### config.mk
export PLATFORM = asap7
export DESIGN_NAME = coin_accumulator
export DESIGN_NICKNAME = d
export VERILOG_FILES = /design/src/rtl/vm_pkg.sv /design/src/rtl/refund_picker.sv /design/src/rtl/coin_accumulator.sv
export SDC_FILE = /design/constraint.sdc
export NUM_CORES = 1
export LEC_CHECK = 0
export BUFFER_PORTS_ARGS = -buffer_cell BUFx2_ASAP7_75t_R
export CORE_ASPECT_RATIO = 1.75
export CORE_MARGIN = 2
export CORE_UTILIZATION = 30
export CORNER = BC
export CTS_BUF_LIST = BUFx8_ASAP7_75t_R
export DETAILED_ROUTE_END_ITERATION = 8
export GPL_ROUTABILITY_DRIVEN = 0
export PLACE_DENSITY = 0.58
export RECOVER_POWER = 50
export SETUP_SLACK_MARGIN = 40.0
export SYNTH_ARGS = -nofsm -noshare
export SYNTH_HDL_FRONTEND = slang
export SYNTH_SLANG_ARGS = --single-unit
### constraint.sdc
# times in ps, capacitances in fF
create_clock -name clk -period 920 [get_ports clk]
set_input_delay 46 -clock clk [delete_from_list [all_inputs] [get_ports clk]]
set_output_delay 46 -clock clk [all_outputs]
set_load 0.5 [all_outputs]
### src/rtl/vm_pkg.sv
// vm_pkg: coin encodings, FSM states and credit limits shared by the vending datapath.
package vm_pkg;
  localparam int AMT_W = 5;
  localparam int MAX_AMOUNT = 31;
  localparam logic [1:0] COIN_1 = 2'b00;
  localparam logic [1:0] COIN_2 = 2'b01;
  localparam logic [1:0] COIN_5 = 2'b10;
  localparam logic [1:0] COIN_10 = 2'b11;
  typedef enum logic [1:0] {ST_IDLE, ST_HOLD, ST_REFUND} state_t;
  function automatic logic [AMT_W-1:0] coin_value(input logic [1:0] t);
    return t == COIN_10 ? AMT_W'(10) : t == COIN_5 ? AMT_W'(5) : t == COIN_2 ? AMT_W'(2) : AMT_W'(1);
  endfunction
endpackage

### src/rtl/refund_picker.sv
// refund_picker: largest coin from {10,5,2,1} not exceeding the given amount.
module refund_picker
  import vm_pkg::*;
#(
  parameter int WIDTH = 5
) (
  input  logic [WIDTH-1:0] amount,
  output logic [1:0]       coin,
  output logic [WIDTH-1:0] value
);
  always_comb begin
    coin = amount >= WIDTH'(10) ? COIN_10 : amount >= WIDTH'(5) ? COIN_5 :
           amount >= WIDTH'(2) ? COIN_2 : COIN_1;
    value = WIDTH'(coin_value(coin));
  end
endmodule

### src/rtl/coin_accumulator.sv
// coin_accumulator: accepts coins, applies price deductions and refunds the
// remaining credit one coin per handshake on cancel.
module coin_accumulator
  import vm_pkg::*;
#(
  parameter int WIDTH = 5,
  parameter int MAX_AMOUNT = vm_pkg::MAX_AMOUNT
) (
  input  logic             clk,
  input  logic             rst_n,
  input  logic             coin_valid,
  input  logic [1:0]       coin_type,
  output logic             coin_ready,
  input  logic             cancel,
  input  logic             deduct_valid,
  input  logic [WIDTH-1:0] deduct_value,
  output logic             deduct_ack,
  output logic             deduct_nack,
  output logic             coin_reject,
  output logic [WIDTH-1:0] amount,
  output logic             refund_valid,
  output logic [1:0]       refund_coin,
  input  logic             refund_ready,
  output logic             busy
);
  state_t state;
  logic [WIDTH:0] sum;
  logic [1:0] pick_coin;
  logic [WIDTH-1:0] pick_value;
  refund_picker #(.WIDTH(WIDTH)) u_pick (.amount(amount), .coin(pick_coin), .value(pick_value));
  assign sum = {1'b0, amount} + (WIDTH+1)'(coin_value(coin_type));
  assign coin_ready = state != ST_REFUND && !cancel && !deduct_valid;
  assign refund_valid = state == ST_REFUND;
  assign busy = state == ST_REFUND;
  assign refund_coin = refund_valid ? pick_coin : COIN_1;
  always_ff @(posedge clk or negedge rst_n) begin
    if (!rst_n) begin
      state <= ST_IDLE;
      amount <= '0;
      deduct_ack <= 1'b0;
      deduct_nack <= 1'b0;
      coin_reject <= 1'b0;
    end else begin
      deduct_ack <= 1'b0;
      deduct_nack <= 1'b0;
      coin_reject <= 1'b0;
      if (state == ST_REFUND) begin
        if (refund_ready) begin
          amount <= amount - pick_value;
          if (amount == pick_value) state <= ST_IDLE;
        end
      end else if (cancel) begin
        if (amount != '0) state <= ST_REFUND;
      end else if (deduct_valid) begin
        if (deduct_value <= amount) begin
          amount <= amount - deduct_value;
          deduct_ack <= 1'b1;
          state <= amount == deduct_value ? ST_IDLE : ST_HOLD;
        end else begin
          deduct_nack <= 1'b1;
        end
      end else if (coin_valid) begin
        // sum is one bit wider so an overflowing coin is caught before truncation
        if (sum <= (WIDTH+1)'(MAX_AMOUNT)) begin
          amount <= sum[WIDTH-1:0];
          state <= ST_HOLD;
        end else begin
          coin_reject <= 1'b1;
        end
      end
    end
  end
endmodule
==> results of run 1 <==
sequential cells by signal (all words and copies together) (netlist names):
signal       count
state            2
deduct_nack      1
coin_reject      1
amount           5
deduct_ack       1
per-stage QoR:
step / util / worst slack, ps / cell area, um^2 / power (mW) / hold WS [ps]
final: 0.382 / 578 / 22.2 / 0.225 / 13.7
after floorplan: - / 610 / 18.9 / 0.186 / 29.1
after CTS: 0.382 / 581 / 22.2 / 0.226 / 14.3
after global placement: 0.370 / 583 / 21.5 / 0.200 / 49.9
after global routing: 0.382 / 569 / 22.2 / 0.234 / 15.2
after detailed placement: 0.370 / 581 / 21.5 / 0.200 / 50.2
logic make-up after synthesis:
kind of cell | count (synthesis) | synth area share
AND/OR/NAND/NOR | 56 | 0.283
adder cells (fa/ha/maj) | 5 | 0.0473
XOR/XNOR | 6 | 0.0521
flip-flops | 10 | 0.205
AO/OA/AOI/OAI | 48 | 0.280
other | 1 | 0.00237
buffers and inverters | 37 | 0.130
worst min-delay path by stage:
stage          startpoint   endpoint  depth (start not counted)
6_report            rst_n  amount[0]                          1
5_1_grt             rst_n  amount[0]                          1
4_1_cts             rst_n  amount[0]                          1
3_5_place_dp     state[0]   state[0]                          1
3_3_place_gp     state[0]   state[0]                          1
2_1_floorplan       rst_n  amount[0]                          0
per-layer routing:
metal | up-vias | GRT usage
M6 | 0 | 0
M2 | 853 | 0.0650
M3 | 63 | 0.0940
M4 | 18 | 0.00762
M7 | - | 0
M5 | 0 | 0.0187
M1 | 596 | -
worst register-to-register path, stage delays in order (launching register included):
cell and delay, ps:
DFFASRHQNx1_ASAP7_75t_R 80, AND2x2_ASAP7_75t_R 37, FAx1_ASAP7_75t_R 24, INVx1_ASAP7_75t_R 13, MAJx2_ASAP7_75t_R 22, MAJx2_ASAP7_75t_R 20, INVx1_ASAP7_75t_R 9, FAx1_ASAP7_75t_R 19
AO21x1_ASAP7_75t_R 21, AO21x1_ASAP7_75t_R 14, AO21x1_ASAP7_75t_R 26, INVx1_ASAP7_75t_R 21, AO22x1_ASAP7_75t_R 20
final cells by class:
cell class	count	share of cell area
tie	10	0.0197
sequential	10	0.170
timing repair buffer	25	0.0819
tap	74	0.0970
inverter	23	0.0491
clock buffer	4	0.0315
multi-input combinational	115	0.550
placed cells by master, fill, tap and decap left out, drive strengths merged:
| cell type | count |
|---|---|
| AND2 | 9 |
| OA211 | 10 |
| AO211 | 1 |
| AO21 | 17 |
| AOI21 | 6 |
| AO32 | 2 |
| OR3 | 6 |
| NOR3 | 2 |
| AND3 | 13 |
| MAJ | 2 |
| TIEHI | 10 |
| DFFASRHQN | 10 |
| OR2 | 1 |
| OAI21 | 1 |
| AO221 | 2 |
| AND5 | 1 |
| OR4 | 3 |
| INV | 23 |
| NOR2 | 6 |
| XOR2 | 5 |
| NAND2 | 9 |
| BUF | 29 |
| AO22 | 1 |
| OR5 | 2 |
| FA | 3 |
| XNOR2 | 1 |
| AND4 | 4 |
| OA21 | 8 |
report_power, final:
part	switching, mW	total [mW]	internal, mW	leakage [nW]
combinational	0.0687	0.150	0.0813	10.2
clock	0.00636	0.0259	0.0195	0.609
sequential	0.0239	0.0490	0.0251	1.12
==> impl.org, run 1 <==
** Synthesis
- Biggest area contributors in the synthesized netlist :: DFFASRHQNx1_ASAP7_75t_R (21%), AO21x1_ASAP7_75t_R (8.0%), OA211x2_ASAP7_75t_R (6.3%)
- Yosys warnings :: 1
- Summing every instance area after synthesis gives 18.5 um^2.
- Summed over all instances, the cell type with the most area after synthesis is DFFASRHQNx1_ASAP7_75t_R.
- Yosys instantiated no cell more often than INVx1_ASAP7_75t_R.
- Counting flops and latches in the post-synthesis netlist gives 10.
- The synthesized netlist contains 32 unique library cells.
- Synthesis produced 163 cells.
- Ranking of synthesized cells by instance count :: INVx1_ASAP7_75t_R (20), AO21x1_ASAP7_75t_R (17), AND3x1_ASAP7_75t_R (13)
- The share of synthesized area in the top cell type comes to 0.205.
- Sequential cell area fraction in the yosys report :: 0.205
- Proportion of synthesized flip-flops having asynchronous set or reset :: 1.00
- Per-instance average area after synthesis :: 0.113 um^2
- In the synthesized netlist the dominant register cell turns out to be DFFASRHQNx1_ASAP7_75t_R.

** Run
- Count of max-cap constraint violations :: 0

** Floorplan
- Overall die width :: 9.93 um
- The total area inside the core boundary comes to 58.3 um^2.
- The die covers 143 um^2.
- Number of rows in the core area :: 37
- Io pins :: 26
- For this configuration, the core starts out at a cell density of 0.317.
- The die is 14.4 um tall.

** Layout
- In the final layout, the share of cells above drive strength 1 is 0.369.
- Non-filler cells in the finished layout :: 261
- Layout Area Growth over Synthesis :: 20.3%
- Summing all flip-flop and latch instances after layout gives 3.79 um^2.
- After filler insertion, the fill cell instance count of the layout stands at 360.
- 0 antenna diodes ended up in the layout.
- Area of combinational cells with multiple inputs :: 12.2 um^2
- At the end of the flow, the number of nets in the layout was 204.

** Routing
- Before antenna repair, the detailed router went through 3 iterations.
- The detailed router used layers up to and including M5.
- In the routed layout, each cell is associated on average with a via count of 5.86.
- Across all layers, the routed design uses 1530 vias.
- After detailed routing, the wire length on M2 is 141 um.
- Number of DRC violations after detailed routing :: 0
- Dividing the detail-routed wire length by the instance count gives 1.77 um.
- First DRT Iteration DRCs :: 56
- Summed over all layers, the routed wires come to 463 um.
- In the detailed route, the total length drawn on M3 is 271 um.
- In the detailed route, the total length drawn on M4 is 28 um.
- Once detail routing completed, the nets flagged for antenna violations numbered 0.

** Worst setup path
- The most critical setup path has its startpoint at amount[0].
- In this run the critical register-to-register path is launched from amount[0].
- Critical path arrival :: 360 ps
- The slowest stage of the critical path is the DFFASRHQNx1_ASAP7_75t_R cell.
- Maximum single-stage delay on the critical path :: 80 ps
- Traced cell by cell, the critical path runs through AND2x2 -> FAx1 -> INVx1 -> MAJx2 -> MAJx2 -> INVx1 -> FAx1 -> AO21x1 -> AO21x1 -> AO21x1 -> INVx1 -> AO22x1.
- Of all nets on the critical path, the largest fanout is 14.
- By startpoint and endpoint, the worst setup path is classified as register to register.
- Required time at the worst-slack endpoint :: 938 ps
- The critical path runs through a total of 12 cells.
- The setup check on the worst reg-to-reg path leaves a slack of 578 ps.
- The endpoint identified for the worst register-to-register timing path is amount[4].
- The number of buffers and inverters on the critical path is 3.
- Setup crit end :: amount[4]
- The worst setup path is launched from a register.
- CP endpoint kind :: register
- Length in cells of the worst reg-to-reg path :: 12
- The cell family contributing the most delay on the critical path is adder cells.

** STA
- Setup repair after global routing left no endpoint under its margin.
- Worst max-slew margin expressed relative to the limit :: 0.614
- Fmax :: 2930 MHz
- Post-layout minimum cycle time :: 342 ps
- Final setup violation count :: 0
- Of the available clock period, the critical path in the final layout requires 0.371.
- Clock skew on the completed layout was measured at 0.806 ps.
- The total count of hold-check failures in the final report was 0.
- Final Max Tran Viols :: 0
- For the pin with the worst max-slew slack, the measured transition is 124 ps.
- For the final routed database, the setup TNS stands at 0 ps.

** Clocking
- The longest clock path from root to sink contains 2 buffers.
- The clock drives 10 sinks.
- After clock tree synthesis, the clock-pin slew on the worst setup and hold paths is 9 ps.
- TritonCTS created 3 clock buffers.
- Resized Gates After CTS :: 0
- Number of H-tree branching levels :: 1
- Clock network latency to the later pin of the worst-skew pair :: 32 ps
- Post-CTS setup repair buffer count :: 0
- Root Buffer Master :: BUFx8_ASAP7_75t_R
- TritonCTS clock tree :: built
- Hold-fix buffers at CTS :: 0

** Global routing
- Global-route total usage across every layer :: 0.0389
- Entering global routing, the biggest net connects 20 pins.
- Global-route wire length before repair :: 727 um
- Global route total overflow :: 0
- Via count of the first global-routing pass :: 1466

** Place
- Buffers on Ports :: 25
- Including well taps, the total number of placed cells is 257.
- Detailed placement ended at an HPWL of 378 um.

** Power and ir drop
- Highest ir drop seen on vdd :: 3.23 mV
- PwrDens :: 10100 nW/um^2
- Leakage :: 11.9 nW

** Min path
- The min-delay analysis places its worst path in the category input pin to async pin.

** Outcome
- Outcome :: finished, final reports clean
Note: power is estimated with default switching activity, not from simulation.
==> inputs of run 2 (changes only) <==
--- a/config.mk
+++ b/config.mk
@@ -5,6 +5,7 @@
 export SDC_FILE = /design/constraint.sdc
 export NUM_CORES = 1
 export LEC_CHECK = 0
+export ABC_AREA = 1
 export BUFFER_PORTS_ARGS = -buffer_cell BUFx2_ASAP7_75t_R
 export CORE_ASPECT_RATIO = 1.75
 export CORE_MARGIN = 2
==> constraint.sdc (replaced) <==
# times in ps, capacitances in fF
create_clock -name clk -period 330 [get_ports clk]
set_input_delay 16.5 -clock clk [delete_from_list [all_inputs] [get_ports clk]]
set_output_delay 16.5 -clock clk [all_outputs]
set_load 0.5 [all_outputs]
==> run 2 against run 1 <==
  * Utilization increased by 0.75 points
  * Combinational power increased to 3.5 times the previous value
  * Sequential cell count unchanged
  * Synthesized area increased by 11%
  * Via count decreased by 0.39%
  * Critical path type unchanged
  * Highest routed layer unchanged
==> impl.org, run 2 <==
** Worst setup path
- Required time at the worst-slack endpoint :: 348 ps (-590 ps)
- Critical path fanouts, max :: 9 (-5)
- Critical path arrival :: 307 ps (-53 ps)
- The worst setup path is of the register to register kind.
- The worst setup path is launched from a register.
- STA classifies the critical path endpoint as a register.

** Power and ir drop
- The peak ir drop on the vdd network was 4.45 mV (+38%).
- The leakage power was 13.1 nW (+10%).
- The overall power after layout came to 0.695 mW (+210%).
- PwrDens :: 27500 nW/um^2 (+170%)

** Place
- The count of placed standard cells including taps came to 281 (+9.3%).
- The detailed placer's ending HPWL came to 418 um (+11%).
- Buffers on Ports :: 25 (unchanged)
- The worst slack at placement is 61.7 ps (-519 ps).
- Post-placement cell area :: 24.4 um^2 (+13%)

** STA
- Worst max-slew margin expressed relative to the limit :: 0.740 (+0.126)
- Count of endpoints failing hold in the final timing report :: 0 (unchanged)
- The shortest clock period the worst path allows after layout came to 289 ps (-53.1 ps).
- Fmax :: 3470 MHz (+18%)
- Share of the cycle needed by the critical path after routing :: 0.874 (+0.503)
- Clock Skew :: 0.775 ps (-0.0307 ps)
- Final-layout setup total negative slack :: 0 ps (unchanged)
- The final max-slew violation count is 0 (unchanged).
- The setup slack of the critical path after layout is 41.5 ps (-537 ps).
- Setup repair after global routing left no endpoint under its margin.
- Actual slew at the worst max-slew pin :: 83.0 ps (-40.5 ps)
- The count of final setup violators was 0 (unchanged).
- Worst hold slack after final layout :: 8.18 ps (-5.51 ps)

** Routing
- Average routed wire per standard cell :: 1.67 um (-5.9%)
- Detail-routed via count per cell :: 5.29 (-9.7%)
- First DRT Iteration DRCs :: 18 (-68%)
- The remaining antenna violation count was 0 (unchanged).
- Via count :: 1524 (-0.39%)
- Number of DRC violations after detailed routing :: 0 (unchanged)
- The total wire length was 481 um (+3.9%).
- The number of iterations in the first detailed-routing pass came to 2 (-1).

** Synthesis
- The synthesized design spends more area on one cell type than any other, namely DFFASRHQNx1_ASAP7_75t_R.
- Yosys warnings :: 1 (unchanged)
- Sequential cell area fraction in the yosys report :: 0.185 (-0.0199)
- The mean area per synthesized cell is 0.119 um^2 (+4.9%).
- The count of state elements after synthesis came to 10 (unchanged).
- Distinct cell type count after synthesis :: 30 (-6.3%)
- By count the netlist is led by INVx1_ASAP7_75t_R (21), OAI21x1_ASAP7_75t_R (21), NAND2x1_ASAP7_75t_R (17).
- Cell count after synthesis :: 172 (+5.5%)
- Proportion of synthesized flip-flops having asynchronous set or reset :: 1.00 (unchanged)
- Ys flop type :: DFFASRHQNx1_ASAP7_75t_R
- The combined area of all synthesized cells came to 20.5 um^2 (+11%).
- Post-synth top area share :: 0.185 (-0.0199)
- Biggest area contributors in the synthesized netlist :: DFFASRHQNx1_ASAP7_75t_R (19%), OAI21x1_ASAP7_75t_R (12%), AOI21x1_ASAP7_75t_R (8.5%)

** Floorplan
- The area enclosed by the die boundary was 153 um^2 (+7.0%).
- The area of the placeable core came to 64.8 um^2 (+11%).
- The initial standard-cell utilization of the core was 0.316 (-0.00153).
- The number of I/O pins was 26 (unchanged).
- The horizontal die dimension came to 10.2 um (+3.1%).
- Number of rows in the core area :: 39 (+5.4%)
- Die Y-Extent :: 14.9 um (+3.8%)

** Layout
- In the layout the commonest cells are BUFx2_ASAP7_75t_R (30), INVx1_ASAP7_75t_R (22), OAI21x1_ASAP7_75t_R (21).
- The flip-flop count of the largest register, all copies and words added came to 5 (unchanged).
- Util after Layout :: 0.389 (+0.00746)
- Top register by number of flip-flops :: amount
- Non-filler cells in the finished layout :: 288 (+10%)
- Layout Area Growth over Synthesis :: 23.3%
- The antenna diode instance count is 0 (unchanged).
- Leaving out fill and tap cells, the most frequent cell in the layout is BUFx2_ASAP7_75t_R.
- The total of fill cells in the finished design is 360 (unchanged).
- The cell area after layout is 25.2 um^2 (+13%).
- Fin nets :: 227 (+11%)
- Share of final-layout standard cells stronger than drive strength 1 :: 0.324 (-0.0452)
- The largest registers in the layout are amount x5, state x2.

** Clocking
- Max clock buf depth :: 2 (unchanged)
- The clock latency at the later pin of the worst-skew pair was 32 ps (about the same).
- The count of buffers added by post-CTS timing repair for setup is 0 (unchanged).
- The post-cts resize count came to 0 (unchanged).
- Hold-fix buffers at CTS :: 3 (+3)
- The cell sitting at the root of the clock tree is a BUFx8_ASAP7_75t_R.
- TritonCTS built the clock tree.
- TritonCTS sink count :: 10 (unchanged)
- The number of levels the H-tree was split into was 1 (unchanged).
- The clock edge transition at the registers on the reported setup and hold paths is 9 ps (about the same).
- Cts bufs inserted :: 3 (unchanged)

** Global routing
- Via count of the first global-routing pass :: 1545 (+5.4%)
- Global-route total usage across every layer :: 0.0404 (+0.00156)
- The total global routing overflow came to 0 (unchanged).
- The pin count of the biggest net entering global routing came to 11 (-45%).
- Global-route wire length before repair :: 771 um (+6.1%)

** Outcome
- The run finished with clean final reports.

** Run
- The count of maximum capacitance violations is 0 (unchanged).

** Min path
- The min-delay analysis places its worst path in the category input pin to async pin.
==> run 2: logic make-up (layout without fill, tap and decap cells) <==
family,count (synthesis),count (layout),synth area share
xor gates and xnor gates,6,6,0.0470
DFF,10,10,0.185
buffers and inverters,40,69,0.135
AOI/OAI and AO/OA,52,52,0.291
other,1,10,0.00214
and+or+nand+nor,60,60,0.310
adders and majority gates,3,3,0.0299
==> run 2: critical path, stage by stage, from the launching register on <==
cell and delay, ps:
DFFASRHQNx1_ASAP7_75t_R 56, INVx1_ASAP7_75t_R 34, NAND2x1_ASAP7_75t_R 21, AND3x1_ASAP7_75t_R 22, AO221x1_ASAP7_75t_R 22, FAx1_ASAP7_75t_R 21
AO221x1_ASAP7_75t_R 28, AOI21x1_ASAP7_75t_R 39, OAI21x1_ASAP7_75t_R 17, NAND2x1_ASAP7_75t_R 10
==> run 2: layout make-up <==
cell class	instances	area [um^2]	area share
tap	78	2.27	0.0901
timing repair buffer	33	2.45	0.0971
sequential	10	3.79	0.150
multi-input combinational	121	13.9	0.549
inverter	32	1.72	0.0682
tie	10	0.437	0.0173
clock buffer	4	0.700	0.0277
==> run 2: where the power goes <==
group	internal (mW)	leakage [nW]	switching [mW]
combinational	0.205	11.4	0.325
sequential	0.0667	1.11	0.0251
clock	0.0545	0.609	0.0185
==> run 2: per-layer routing <==
metal | vias to the layer above | track usage | wire, um
M6 | 0 | 0 | 0
M2 | 840 | 0.0689 | 144
M1 | 614 | - | -
M3 | 55 | 0.0996 | 292
M5 | 0 | 0.0147 | 17
M4 | 15 | 0.00764 | 26
M7 | - | 0 | 0
==> run 2: worst paths after layout <==
kind	slack [ps]	to	cells after the start	from
max	41	amount[4]	9	amount[2]
min	8	amount[3]	3	rst_n
max reg2reg	41	amount[4]	9	amount[2]
min reg2reg	53	state[0]	3	state[0]
max in group asynchronous	312	deduct_ack	3	rst_n
min in group clk	10	coin_reject	3	coin_valid
